$ cat src/rtl/shift_seq_gen.sv
// Run-time selectable feedback shift-register sequence generator (ring / Johnson / XNOR-LFSR / hold)
// with parallel load, registered carry-out, wrap pulse and measured cycle period.
module shift_seq_gen #(
  parameter int                WIDTH = 3,
  parameter logic [WIDTH-1:0]  SEED  = WIDTH'(1),
  parameter logic [WIDTH-1:0]  TAPS  = WIDTH'(3'b110)
) (
  input  logic             clk,
  input  logic             reset,
  input  logic             en,
  input  logic [1:0]       mode,
  input  logic             load,
  input  logic [WIDTH-1:0] load_val,
  output logic [WIDTH-1:0] q,
  output logic             c,
  output logic             wrap,
  output logic [WIDTH:0]   period
);

  localparam logic [1:0]   M_RING = 2'b00;
  localparam logic [1:0]   M_JOHN = 2'b01;
  localparam logic [1:0]   M_LFSR = 2'b10;
  localparam logic [1:0]   M_HOLD = 2'b11;
  localparam logic [WIDTH:0] CNT_ONE = (WIDTH+1)'(1);

  logic [WIDTH-1:0] q_q, q_d, seed_q, seed_d, q_shift;
  logic [WIDTH:0]   cnt_q, cnt_d, cnt_inc, period_q, period_d;
  logic [1:0]       mode_sh_q, mode_sh_d;
  logic             c_q, c_d, wrap_q, wrap_d;
  logic             fb, mode_chg, shift_en;

  always_comb begin
    fb = 1'b0;
    case (mode)
      M_RING:  fb = q_q[WIDTH-1];
      M_JOHN:  fb = ~q_q[WIDTH-1];
      M_LFSR:  fb = ~^(q_q & TAPS);
      default: fb = 1'b0;
    endcase
  end

  assign q_shift  = {q_q[WIDTH-2:0], fb};
  assign mode_chg = (mode != mode_sh_q);
  assign shift_en = en && (mode != M_HOLD);
  assign cnt_inc  = (cnt_q == '1) ? cnt_q : cnt_q + CNT_ONE;

  always_comb begin
    q_d       = q_q;
    seed_d    = seed_q;
    cnt_d     = cnt_q;
    c_d       = 1'b0;
    wrap_d    = 1'b0;
    period_d  = period_q;
    mode_sh_d = mode_sh_q;
    if (load) begin
      q_d    = load_val;
      seed_d = load_val;
      cnt_d  = '0;
    end else begin
      // A mode switch restarts the period measurement from wherever q currently is.
      if (mode_chg) begin
        seed_d    = q_q;
        cnt_d     = '0;
        mode_sh_d = mode;
      end
      if (shift_en) begin
        q_d = q_shift;
        c_d = q_q[WIDTH-1];
        if (!mode_chg && (q_shift == seed_q)) begin
          wrap_d   = 1'b1;
          period_d = cnt_inc;
          cnt_d    = '0;
        end else begin
          cnt_d = mode_chg ? CNT_ONE : cnt_inc;
        end
      end
    end
  end

  always_ff @(posedge clk) begin
    if (reset) begin
      q_q       <= SEED;
      seed_q    <= SEED;
      cnt_q     <= '0;
      c_q       <= 1'b0;
      wrap_q    <= 1'b0;
      period_q  <= '0;
      mode_sh_q <= mode;
    end else begin
      q_q       <= q_d;
      seed_q    <= seed_d;
      cnt_q     <= cnt_d;
      c_q       <= c_d;
      wrap_q    <= wrap_d;
      period_q  <= period_d;
      mode_sh_q <= mode_sh_d;
    end
  end

  assign q      = q_q;
  assign c      = c_q;
  assign wrap   = wrap_q;
  assign period = period_q;

endmodule

$ cat config.mk
export PLATFORM = ihp-sg13g2
export DESIGN_NAME = shift_seq_gen
export DESIGN_NICKNAME = d
export VERILOG_FILES = /design/src/rtl/shift_seq_gen.sv
export SDC_FILE = /design/constraint.sdc
export NUM_CORES = 1
export LEC_CHECK = 0
export ABC_AREA = 0
export BUFFER_PORTS_ARGS = -buffer_cell sg13g2_buf_2
export CAP_MARGIN = 40
export CORE_MARGIN = 22
export CORE_UTILIZATION = 36
export DETAILED_ROUTE_END_ITERATION = 10
export HOLD_SLACK_MARGIN = 0.02
export PLACE_DENSITY_LB_ADDON = 0.2
export SYNTH_ARGS = -nofsm -noshare
export SYNTH_HDL_FRONTEND = slang
export SYNTH_SLANG_ARGS = --single-unit
$ cat constraint.sdc
create_clock -name clk -period 1.6 [get_ports clk]
set_clock_uncertainty 0.2 [all_clocks]
set_input_delay 0.24 -clock clk [delete_from_list [all_inputs] [get_ports clk]]
set_output_delay 0.24 -clock clk [all_outputs]
set_load 0.01 [all_outputs]
# Yosys cells after proc, flatten, opt, wreduce, memory -nomap -nowiden
# Cells that the tools add are included.
[totals]
out_inout_bits = 9
input_bits = 9
reg_bits = 18
wordCells = 45
[op_classes]
n_mux = 14
reduce_logical = 13
eq_ne = 7
n_addsub = 1
n_bitwise = 3
[op_table]
columns = ["cell", "n"]
rows = [
  ["$mux 4", 5],
  ["$mux 3", 4],
  ["$reduce_bool 2->1", 4],
  ["$mux 2", 3],
  ["$add 4x1->4 const B", 1],
  ["$eq 4x4->1 const B", 1],
  ["$ne 2x2->1 const B", 2],
  ["$eq 3x3->1", 1],
  ["$not 1->1", 3],
  ["$pmux 1 s3", 1],
  ["$reduce_and 3->1", 1],
  ["$reduce_or 3->1", 1],
  ["$reduce_xnor 3->1", 1],
  ["$eq 2x1->1 const B", 1],
  ["$eq 2x2->1 const B", 1],
  ["$logic_and 1x1->1", 2],
  ["$logic_not 2->1", 1],
  ["$ne 2x2->1", 1],
  ["$reduce_and 2->1", 1],
  ["$reduce_or 2->1", 1],
  ["$logic_not 1->1", 1],
  ["$mux 1", 1],
]

# Depth between registers and ports, before layout
# Gate-level depths: netlist (run 1).
[logic_depth]
word_depth = 6
mapped_depth = 5
ltp_nobuf = 5

# Worst setup path before layout (run 1)
# OpenSTA, ideal clock, no wires.
[synth_timing]
path_type = "register -> register"
startpoint = "register q_q[1] (netlist: q[1])"
endpoint = "register period_q[3] (netlist: period[3])"
slack_ns = 0.209
path_buffers = 0
stages_incl_launch_ff = 6
arrival_ns = 1.053
cell_sequence = "dfrbpq_1 -> nand2b_1 -> a22oi_1 -> nand4_1 -> a21o_2 -> a221oi_1"
[synth_via]
elab_chain_cells = 5
[synth_lines]
columns = ["item", "line_no", "rtl"]
rows = [
  ["from (decl)", "26", "logic [WIDTH-1:0] q_q, q_d, seed_q, seed_d, q_shift;"],
  ["from (signal assigned)", "90", "q_q <= q_d;"],
  ["$reduce_xnor 3->1", "37", "M_LFSR: fb = ~^(q_q & TAPS);"],
  ["$pmux 1 s3", "34", "case (mode)"],
  ["$eq 3x3->1 (*)", "69", "if (!mode_chg && (q_shift == seed_q)) begin"],
  ["$logic_and 1x1->1 (*)", "69", ""],
  ["$reduce_and 3->1 (no line) (*)", "-", ""],
  ["to (signal assigned)", "95", "period_q <= period_d;"],
  ["to (decl)", "27", "logic [WIDTH:0] cnt_q, cnt_d, cnt_inc, period_q, period_d;"],
]
# Mark *: on every way between the ends. The rest lies on a longest branch, timed or not.
# A chain may end at the register's enable or synchronous reset.

# Worst setup path in the final report (run 1)
# Ends and elaborated chain as after synthesis.

==> results.py, run 1 <==
metrics = {
    "power": {
        "clkPwrFrac_pct": 23.5,
        "power_report.internal_total_mw": 0.790,
        "p_seq_share_pct": 65.5,
        "power-per-cell-area_nw_per_um2": 424,
        "static-leakage-power_nw": 189,
        "p_sw_share_pct": 18.3,
        "maximum_vdd_ir_drop_v": 0.00294,
        "total_switching_power_mw": 0.176,
        "pwr-share-comb_pct": 11.1,
    },
    "setup_path": {
        "worst-setup-path-type": "flop to flop",
        "critPathCaptureType": "flop",
        "largest_delay_contributor_family_on_the_critical_path": "compound AO/OA/AOI/OAI gates",
        "worstRegToRegCells": 5,
        "critical_path.reg2reg.startpoint": "q[1]$_SDFFE_PP0P_",
        "crit_end": "period[3]$_SDFFE_PP0P_",
        "cp-start-kind": "flop",
        "worstSetupStartpoint": "q[1]$_SDFFE_PP0P_",
        "critical_path.max_fanout": 6,
        "cpPeakStageDelay_ns": 0.23,
        "critical_path.reg2reg.endpoint": "period[3]$_SDFFE_PP0P_",
        "cp.depth": 5,
        "worstPathArrival_ns": 1.22,
        "cp.required_ns": 1.45,
        "critical_path_buf_inv_count": 0,
        "worst-r2r-setup-slack_ns": 0.22,
        "highest_delay_cell_along_the_critical_path": "sg13g2_dfrbpq_1",
        "worstPathCellList": "nand2b_1 > or3_2 > a21o_1 > a21o_2 > a221oi_1",
    },
    "detailed_routing": {
        "per_cell_via_count_in_the_routed_design": 5.55,
        "drc": 0,
        "route.antenna.remaining_nets": 0,
        "drt_wl_total_mm": 3.60,
        "routed-via-count": 904,
        "drt_iter0_drc": 55,
        "drt-wirelength-per-cell_um": 22.1,
        "first_pass_iters": 4,
    },
    "cells_and_area": {
        "num-nets-final": 172,
        "post_route_cells_drive_above_1_share_pct": 16.0,
        "multi_input_comb_area_um2": 963,
        "area_delta_synth_final_pct": 18.4,
        "fin_area_um2": 2280,
        "sequential_cell_area_um2": 882,
        "fill_cells": 343,
        "n_diodes": 0,
    },
    "placement": {
        "portBuffers": 17,
        "gp_congestion": 0.493,
        "placement.cell_area_um2": 2200,
        "dp_hpwl_mm": 2.87,
    },
    "yosys": {
        "postSynthCellCount": 121,
        "synth_seq_area_share_pct": 45.8,
        "synth_register_bits": 18,
        "synthesis.area_per_instance_um2": 15.9,
        "unique_cell_type_count_in_the_yosys_netlist": 26,
        "post_synth_instance_area_um2": 1930,
        "yosys_warnings": 1,
    },
    "worst_hold_path": {
        "min_path_type": "primary input to flop",
    },
    "global_route": {
        "grt_first_pass_wirelength_mm": 5.92,
        "via_count_of_the_first_global_routing_pass": 944,
        "grt_start_max_net_pins": 9,
        "global_route.usage.total_pct": 4.03,
        "initial_antenna_violation_count": 0,
        "grt-ovfl-total": 0,
    },
    "sta": {
        "timing_max_transition_violations_final": 0,
        "hold_viol_final": 0,
        "rsz0062_at_grt": "false",
        "minimum_period_implied_by_the_final_worst_setup_slack_ns": 1.38,
        "setup_tns_ns": 0,
        "final.period_utilization_pct": 86.0,
        "max_freq_mhz": 727,
        "worst_slew_margin_rel_pct": 86.2,
        "tightest_slew_ns": 0.345,
        "report.final.setup_viol": 0,
        "fanout_violations": 0,
    },
    "floorplan": {
        "die-width_um": 117,
        "std_cell_rows": 19,
        "initial_utilization_pct": 36.7,
        "ports": 18,
        "tap-cell-count": 0,
        "die_h_um": 117,
        "floorplan.core_area_um2": 5240,
        "fp.dieArea_um2": 13700,
    },
    "clocking": {
        "clock_tree.buffer_depth": 2,
        "htree_levels": 2,
        "clock_sinks": 18,
        "path_clk_slew_ns": 0.04,
        "postCtsSetupBuffers": 0,
        "cts_repair_resize_count": 0,
        "cts.hold.buffers_added": 0,
        "numCtsBuffers": 5,
        "worstSkewPairLatency_ns": 0.19,
        "cts_tree": "built",
        "cts-root-buf": "sg13g2_buf_4",
    },
    "job": {
        "timing.max_cap.violations": 0,
    },
    "status": {
        "status": "complete, no violations",
    },
}
-- cell usage in the layout, fill, tap and decap left out, drive strengths merged --
cell type	n
o21ai	5
a21oi	8
a22oi	2
mux2	9
nor2	13
or3	2
dfrbpq	18
or2	1
nor2b	8
and2	3
nor4	5
tiehi	18
and4	1
xnor2	5
a221oi	1
buf	25
nand2	8
nor3	3
nand4	3
a21o	4
inv	10
nand2b	6
nand3	5
-- sequential cells by signal, indices dropped and copies added, names as in the netlist --
signal	cells
cnt_q	4
period	4
q	3
seed_q	3
mode_sh_q	2
c	1
wrap	1
-- worst min path at each step --
stage | startpoint | to | slack (ns) | cells past startpoint
finish | reset | wrap$_SDFF_PP0_ | 0.05 | 2
global route | reset | wrap$_SDFF_PP0_ | 0.06 | 2
detailed placement | period[3]$_SDFFE_PP0P_ | period[3]$_SDFFE_PP0P_ | 0.11 | 2
floorplan | period[3]$_SDFFE_PP0P_ | period[3]$_SDFFE_PP0P_ | 0.10 | 2
CTS | reset | wrap$_SDFF_PP0_ | 0.05 | 2
global placement | period[3]$_SDFFE_PP0P_ | period[3]$_SDFFE_PP0P_ | 0.10 | 2
-- cells by family (layout without fill, tap and decap cells) --
| kind of cell | after synthesis | after routing | synth area share, % |
|---|---|---|---|
| simple gates | 58 | 58 | 26.9 |
| compound gates | 20 | 20 | 10.7 |
| flops | 18 | 18 | 45.8 |
| buf+inv | 10 | 35 | 3.77 |
| mux | 9 | 9 | 8.67 |
| xor+xnor | 5 | 5 | 3.77 |
| other cells | 1 | 18 | 0.377 |
-- synthesized netlist by cell type, drive strengths merged --
cell type | count | area, um2
or3 | 2 | 27.2
and2 | 3 | 27.2
a22oi | 2 | 21.7
nor2 | 13 | 94.3
and4 | 1 | 14.5
a221oi | 1 | 14.5
xnor2 | 5 | 72.6
nand2 | 8 | 58.1
tiehi | 1 | 7.26
nand2b | 6 | 54.4
nor2b | 8 | 72.6
a21o | 4 | 52.6
inv | 8 | 43.5
dfrbpq | 18 | 882
mux2 | 9 | 167
a21oi | 8 | 72.6
buf | 2 | 29.0
nor3 | 3 | 27.2
o21ai | 5 | 45.4
nor4 | 5 | 54.4
nand3 | 5 | 45.4
or2 | 1 | 9.07
nand4 | 3 | 32.7
-- per-stage QoR --
step	utilization, %	total power [mW]	instances	hold slack [ns]	setup WS (ns)
floorplan	-	0.715	138	0.102	0.209
global placement	41.9	0.744	156	0.101	0.172
detailed placement	41.9	0.745	156	0.106	0.131
CTS	43.5	0.975	163	0.0460	0.216
global route	43.5	1.01	163	0.0624	0.125
finish	43.5	0.966	163	0.0484	0.225
-- layer usage --
layer,up-vias,GRT usage [%],routed length (um)
Metal5,-,0,0
Metal2,385,10.2,1970
Metal1,499,-,-
Metal4,0,0,97
Metal3,20,6.38,1530
-- layout make-up --
class                      count  area share [%]
inverter                       8            1.91
multi-input combinational     92            42.3
tie                           18            5.73
clock inverter                 2           0.478
clock buffer                   5            3.18
sequential                    18            38.7
timing repair buffer          20            7.72
-- power by group through the flow --
stage | combinational (mW) | sequential (mW) | clock, mW
floorplan | 0.0773 | 0.638 | 0
finish | 0.107 | 0.633 | 0.227
global route | 0.121 | 0.634 | 0.255
global placement | 0.105 | 0.639 | 0
detailed placement | 0.106 | 0.639 | 0
CTS | 0.106 | 0.632 | 0.236
Note: power is estimated with default switching activity, not from simulation.
==> run 2: changes to the inputs <==
--- a/config.mk
+++ b/config.mk
@@ -12,7 +12,7 @@
 export CORE_UTILIZATION = 36
 export DETAILED_ROUTE_END_ITERATION = 10
 export HOLD_SLACK_MARGIN = 0.02
-export PLACE_DENSITY_LB_ADDON = 0.2
+export PLACE_DENSITY = 0.59
 export SYNTH_ARGS = -nofsm -noshare
 export SYNTH_HDL_FRONTEND = slang
 export SYNTH_SLANG_ARGS = --single-unit
==> results.py, run 2 (synthesized netlist as in run 1, its figures left out) <==
metrics = {
    "status": {
        "status": "complete, no violations",
    },
    "sta": {
        "timing_max_transition_violations_final": 0,
        "worst_slew_margin_rel_pct": 87.5,
        "final.period_utilization_pct": 88.0,
        "report.final.setup_viol": 0,
        "fanout_violations": 0,
        "setup_tns_ns": 0,
        "hold_viol_final": 0,
        "rsz0062_at_grt": "false",
        "tightest_slew_ns": 0.313,
        "final_critical_path_setup_slack_ns": 0.191,
        "minimum_period_implied_by_the_final_worst_setup_slack_ns": 1.41,
        "max_freq_mhz": 710,
    },
    "power": {
        "power-per-cell-area_nw_per_um2": 423,
        "maximum_vdd_ir_drop_v": 0.00367,
        "static-leakage-power_nw": 189,
    },
    "setup_path": {
        "largest_delay_contributor_family_on_the_critical_path": "compound AO/OA/AOI/OAI gates",
        "worst-setup-path-type": "flop to flop",
        "cpPeakStageDelay_ns": 0.22,
        "cp.required_ns": 1.44,
        "critical_path_buf_inv_count": 0,
        "critical_path.max_fanout": 6,
        "critPathCaptureType": "flop",
        "worstPathCellList": "nand2b_1 > or3_2 > a21o_1 > a21o_2 > a221oi_1",
        "cp-start-kind": "flop",
        "highest_delay_cell_along_the_critical_path": "sg13g2_dfrbpq_1",
        "worstPathArrival_ns": 1.25,
    },
    "cells_and_area": {
        "fill_cells": 345,
        "num-nets-final": 172,
        "layout.cells.most_common_list": "sg13g2_dfrbpq_1 (18), sg13g2_tiehi (18), sg13g2_buf_2 (17)",
        "post_route_cells_drive_above_1_share_pct": 16.0,
        "sequential_cell_area_um2": 882,
        "area_delta_synth_final_pct": 18.4,
        "multi_input_comb_area_um2": 963,
        "n_diodes": 0,
    },
    "global_route": {
        "grt_start_max_net_pins": 8,
        "global_route.usage.total_pct": 3.79,
        "grt-ovfl-total": 0,
        "initial_antenna_violation_count": 0,
        "grt_first_pass_wirelength_mm": 5.60,
        "via_count_of_the_first_global_routing_pass": 965,
    },
    "floorplan": {
        "die_h_um": 117,
        "std_cell_rows": 19,
        "floorplan.core_area_um2": 5240,
        "ports": 18,
        "die-width_um": 117,
        "fp.dieArea_um2": 13700,
        "tap-cell-count": 0,
        "initial_utilization_pct": 36.7,
    },
    "clocking": {
        "clock_sinks": 18,
        "path_clk_slew_ns": 0.04,
        "cts-root-buf": "sg13g2_buf_4",
        "cts_tree": "built",
        "clock_tree.buffer_depth": 2,
        "worstSkewPairLatency_ns": 0.19,
        "numCtsBuffers": 5,
        "postCtsSetupBuffers": 0,
        "cts_repair_resize_count": 0,
        "htree_levels": 2,
        "cts.hold.buffers_added": 0,
    },
    "job": {
        "timing.max_cap.violations": 0,
    },
    "detailed_routing": {
        "drt_iter0_drc": 40,
        "drt-wirelength-per-cell_um": 21.3,
        "wl_metal3_mm": 1.53,
        "route.antenna.remaining_nets": 0,
        "first_pass_iters": 4,
        "metal4_wirelength_um": 111,
        "per_cell_via_count_in_the_routed_design": 5.65,
        "wl_metal2_mm": 1.83,
        "drt_wl_total_mm": 3.47,
        "routed-via-count": 921,
        "drc": 0,
    },
    "placement": {
        "portBuffers": 17,
        "dp_hpwl_mm": 2.78,
        "pre_cts_ws_ns": 0.108,
        "gp_congestion": 0.493,
    },
    "worst_hold_path": {
        "min_path_type": "primary input to flop",
    },
}
## run 2: cell counts in the layout (fill, tap and decap cells not counted)
Identical to the previous run, type by type.
## run 2: cell type report
cell class / instances / area share [%]
tie: 18 / 5.73
timing repair buffer: 20 / 7.72
multi-input combinational: 92 / 42.3
clock buffer: 5 / 3.18
inverter: 8 / 1.91
clock inverter: 2 / 0.478
sequential: 18 / 38.7
## run 2: routing by layer
layer / share of wire, % / GRT usage (%)
Metal2: 53 / 9.70
Metal3: 44 / 5.94
Metal4: 3.2 / 0
Metal5: 0 / 0
## run 2: path summary, 6_finish.rpt
path / slack, ns / cells past startpoint / end / start
setup / recovery: 0.19 / 5 / period[3]$_SDFFE_PP0P_ / q[1]$_SDFFE_PP0P_
hold / removal: 0.05 / 2 / wrap$_SDFF_PP0_ / reset
setup reg to reg: 0.19 / 5 / period[3]$_SDFFE_PP0P_ / q[1]$_SDFFE_PP0P_
hold reg to reg: 0.13 / 2 / period[3]$_SDFFE_PP0P_ / period[3]$_SDFFE_PP0P_
## run 2: report_power, final
| group | switching [mW] | total (mW) | internal [mW] |
|---|---|---|---|
| combinational | 0.0560 | 0.106 | 0.0498 |
| clock | 0.107 | 0.225 | 0.118 |
| sequential | 0.0106 | 0.632 | 0.622 |
| total | 0.173 | 0.963 | 0.790 |
## run 2: through the flow
step | total power [mW] | hold slack, ns | instances | instance area, um2 | utilization, %
3_5_place_dp | 0.744 | 0.125 | 156 | 2200 | 41.9
3_3_place_gp | 0.744 | 0.0988 | 156 | 2200 | 41.9
6_report | 0.963 | 0.0488 | 163 | 2280 | 43.5
4_1_cts | 0.974 | 0.0516 | 163 | 2280 | 43.5
5_1_grt | 1.01 | 0.0596 | 163 | 2280 | 43.5
2_1_floorplan | 0.715 | 0.102 | 138 | 2050 | -
==> run 3: changes to the inputs <==
--- a/config.mk
+++ b/config.mk
@@ -12,7 +12,9 @@
 export CORE_UTILIZATION = 36
 export DETAILED_ROUTE_END_ITERATION = 10
 export HOLD_SLACK_MARGIN = 0.02
+export MAX_ROUTING_LAYER = Metal4
 export PLACE_DENSITY = 0.59
+export REMOVE_ABC_BUFFERS = 1
 export SYNTH_ARGS = -nofsm -noshare
 export SYNTH_HDL_FRONTEND = slang
 export SYNTH_SLANG_ARGS = --single-unit
==> results.py, run 3 (synthesized netlist as in run 1, its figures left out) <==
metrics = {
    "status": {
        "status": "complete, no violations",
    },
    "global_route": {
        "grt_start_max_net_pins": 9,
        "via_count_of_the_first_global_routing_pass": 965,
        "initial_antenna_violation_count": 0,
        "grt-ovfl-total": 0,
        "grt_first_pass_wirelength_mm": 5.77,
        "global_route.usage.total_pct": 5.41,
    },
    "floorplan": {
        "tap-cell-count": 0,
        "ports": 18,
        "fp.dieArea_um2": 13700,
        "die_h_um": 117,
        "floorplan.core_area_um2": 5240,
        "std_cell_rows": 19,
        "die-width_um": 117,
        "initial_utilization_pct": 36.7,
    },
    "detailed_routing": {
        "drt_wl_total_mm": 3.50,
        "first_pass_iters": 4,
        "wl_metal2_mm": 1.88,
        "drt_iter0_drc": 41,
        "drc": 0,
        "drt-wirelength-per-cell_um": 21.5,
        "route.antenna.remaining_nets": 0,
        "routed-via-count": 926,
        "metal4_wirelength_um": 115,
        "wl_metal3_mm": 1.50,
        "per_cell_via_count_in_the_routed_design": 5.68,
    },
    "clocking": {
        "cts-root-buf": "sg13g2_buf_4",
        "cts_tree": "built",
        "worstSkewPairLatency_ns": 0.19,
        "numCtsBuffers": 5,
        "cts_repair_resize_count": 0,
        "clock_tree.buffer_depth": 2,
        "cts.hold.buffers_added": 0,
        "htree_levels": 2,
        "clock_sinks": 18,
        "postCtsSetupBuffers": 0,
        "path_clk_slew_ns": 0.04,
    },
    "sta": {
        "minimum_period_implied_by_the_final_worst_setup_slack_ns": 1.40,
        "hold_viol_final": 0,
        "fanout_violations": 0,
        "rsz0062_at_grt": "false",
        "worst_slew_margin_rel_pct": 87.3,
        "setup_tns_ns": 0,
        "final.period_utilization_pct": 87.3,
        "report.final.setup_viol": 0,
        "fin_worst_hold_slack_ns": 0.0364,
        "max_freq_mhz": 716,
        "tightest_slew_ns": 0.318,
        "timing_max_transition_violations_final": 0,
    },
    "power": {
        "static-leakage-power_nw": 190,
        "maximum_vdd_ir_drop_v": 0.00271,
        "power-per-cell-area_nw_per_um2": 422,
    },
    "placement": {
        "dp_hpwl_mm": 2.78,
        "portBuffers": 17,
        "gp_congestion": 0.599,
    },
    "cells_and_area": {
        "fill_cells": 344,
        "post_route_cells_drive_above_1_share_pct": 16.0,
        "area_delta_synth_final_pct": 18.4,
        "num-nets-final": 172,
        "layout.cells.most_common_list": "sg13g2_dfrbpq_1 (18), sg13g2_tiehi (18), sg13g2_buf_2 (17)",
        "n_diodes": 0,
        "multi_input_comb_area_um2": 963,
        "sequential_cell_area_um2": 882,
    },
    "job": {
        "timing.max_cap.violations": 0,
    },
    "setup_path": {
        "cp.required_ns": 1.45,
        "worstPathArrival_ns": 1.25,
        "critical_path.max_fanout": 6,
        "worst-setup-path-type": "flop to flop",
        "cp-start-kind": "flop",
        "critPathCaptureType": "flop",
    },
    "worst_hold_path": {
        "min_path_type": "primary input to flop",
    },
}
## run 3: cell counts in the layout (fill, tap and decap cells not counted)
Identical to the previous run, type by type.
## run 3: final timing paths
kind	slack (ns)	end	startpoint	depth (start not counted)
worst min-delay path	0.04	period[3]$_SDFFE_PP0P_	reset	2
worst max register to register	0.20	period[3]$_SDFFE_PP0P_	q[1]$_SDFFE_PP0P_	5
worst min register to register	0.11	period[3]$_SDFFE_PP0P_	period[3]$_SDFFE_PP0P_	2
worst max-delay path	0.20	period[3]$_SDFFE_PP0P_	q[1]$_SDFFE_PP0P_	5
## run 3: through the flow
| stage | cell area (um2) | util (%) | cells | power (mW) | setup WS (ns) |
|---|---|---|---|---|---|
| final | 2280 | 43.5 | 163 | 0.963 | 0.203 |
| after CTS | 2280 | 43.5 | 163 | 0.971 | 0.187 |
| after detailed placement | 2200 | 41.9 | 156 | 0.746 | 0.112 |
| after floorplan | 2020 | - | 136 | 0.710 | 0.209 |
| after global placement | 2200 | 41.9 | 156 | 0.744 | 0.174 |
| after global routing | 2280 | 43.5 | 163 | 1.00 | 0.0802 |
## run 3: cell type report
| cell class | count | share of cell area [%] |
|---|---|---|
| tie | 18 | 5.73 |
| sequential | 18 | 38.7 |
| clock buffer | 5 | 3.18 |
| timing repair buffer | 20 | 7.72 |
| multi-input combinational | 92 | 42.3 |
| inverter | 8 | 1.91 |
| clock inverter | 2 | 0.478 |
## run 3: where the power goes
group,internal (mW),switching [mW]
Combinational,0.0498,0.0572
Sequential,0.622,0.0106
Clock,0.118,0.105
## run 3: worst max-delay path, cell delays in order, from the launching register on
cell	delay, ns
sg13g2_dfrbpq_1	0.23
sg13g2_nand2b_1	0.12
sg13g2_or3_2	0.20
sg13g2_a21o_1	0.19
sg13g2_a21o_2	0.18
sg13g2_a221oi_1	0.15
## run 3: per-layer routing
| layer | GRT usage (%) | vias up | share of wire [%] |
|---|---|---|---|
| Metal2 | 10.3 | 401 | 54 |
| Metal3 | 5.84 | 26 | 43 |
| Metal5 | - | - | 0 |
| Metal1 | - | 499 | - |
| Metal4 | 0 | 0 | 3.3 |
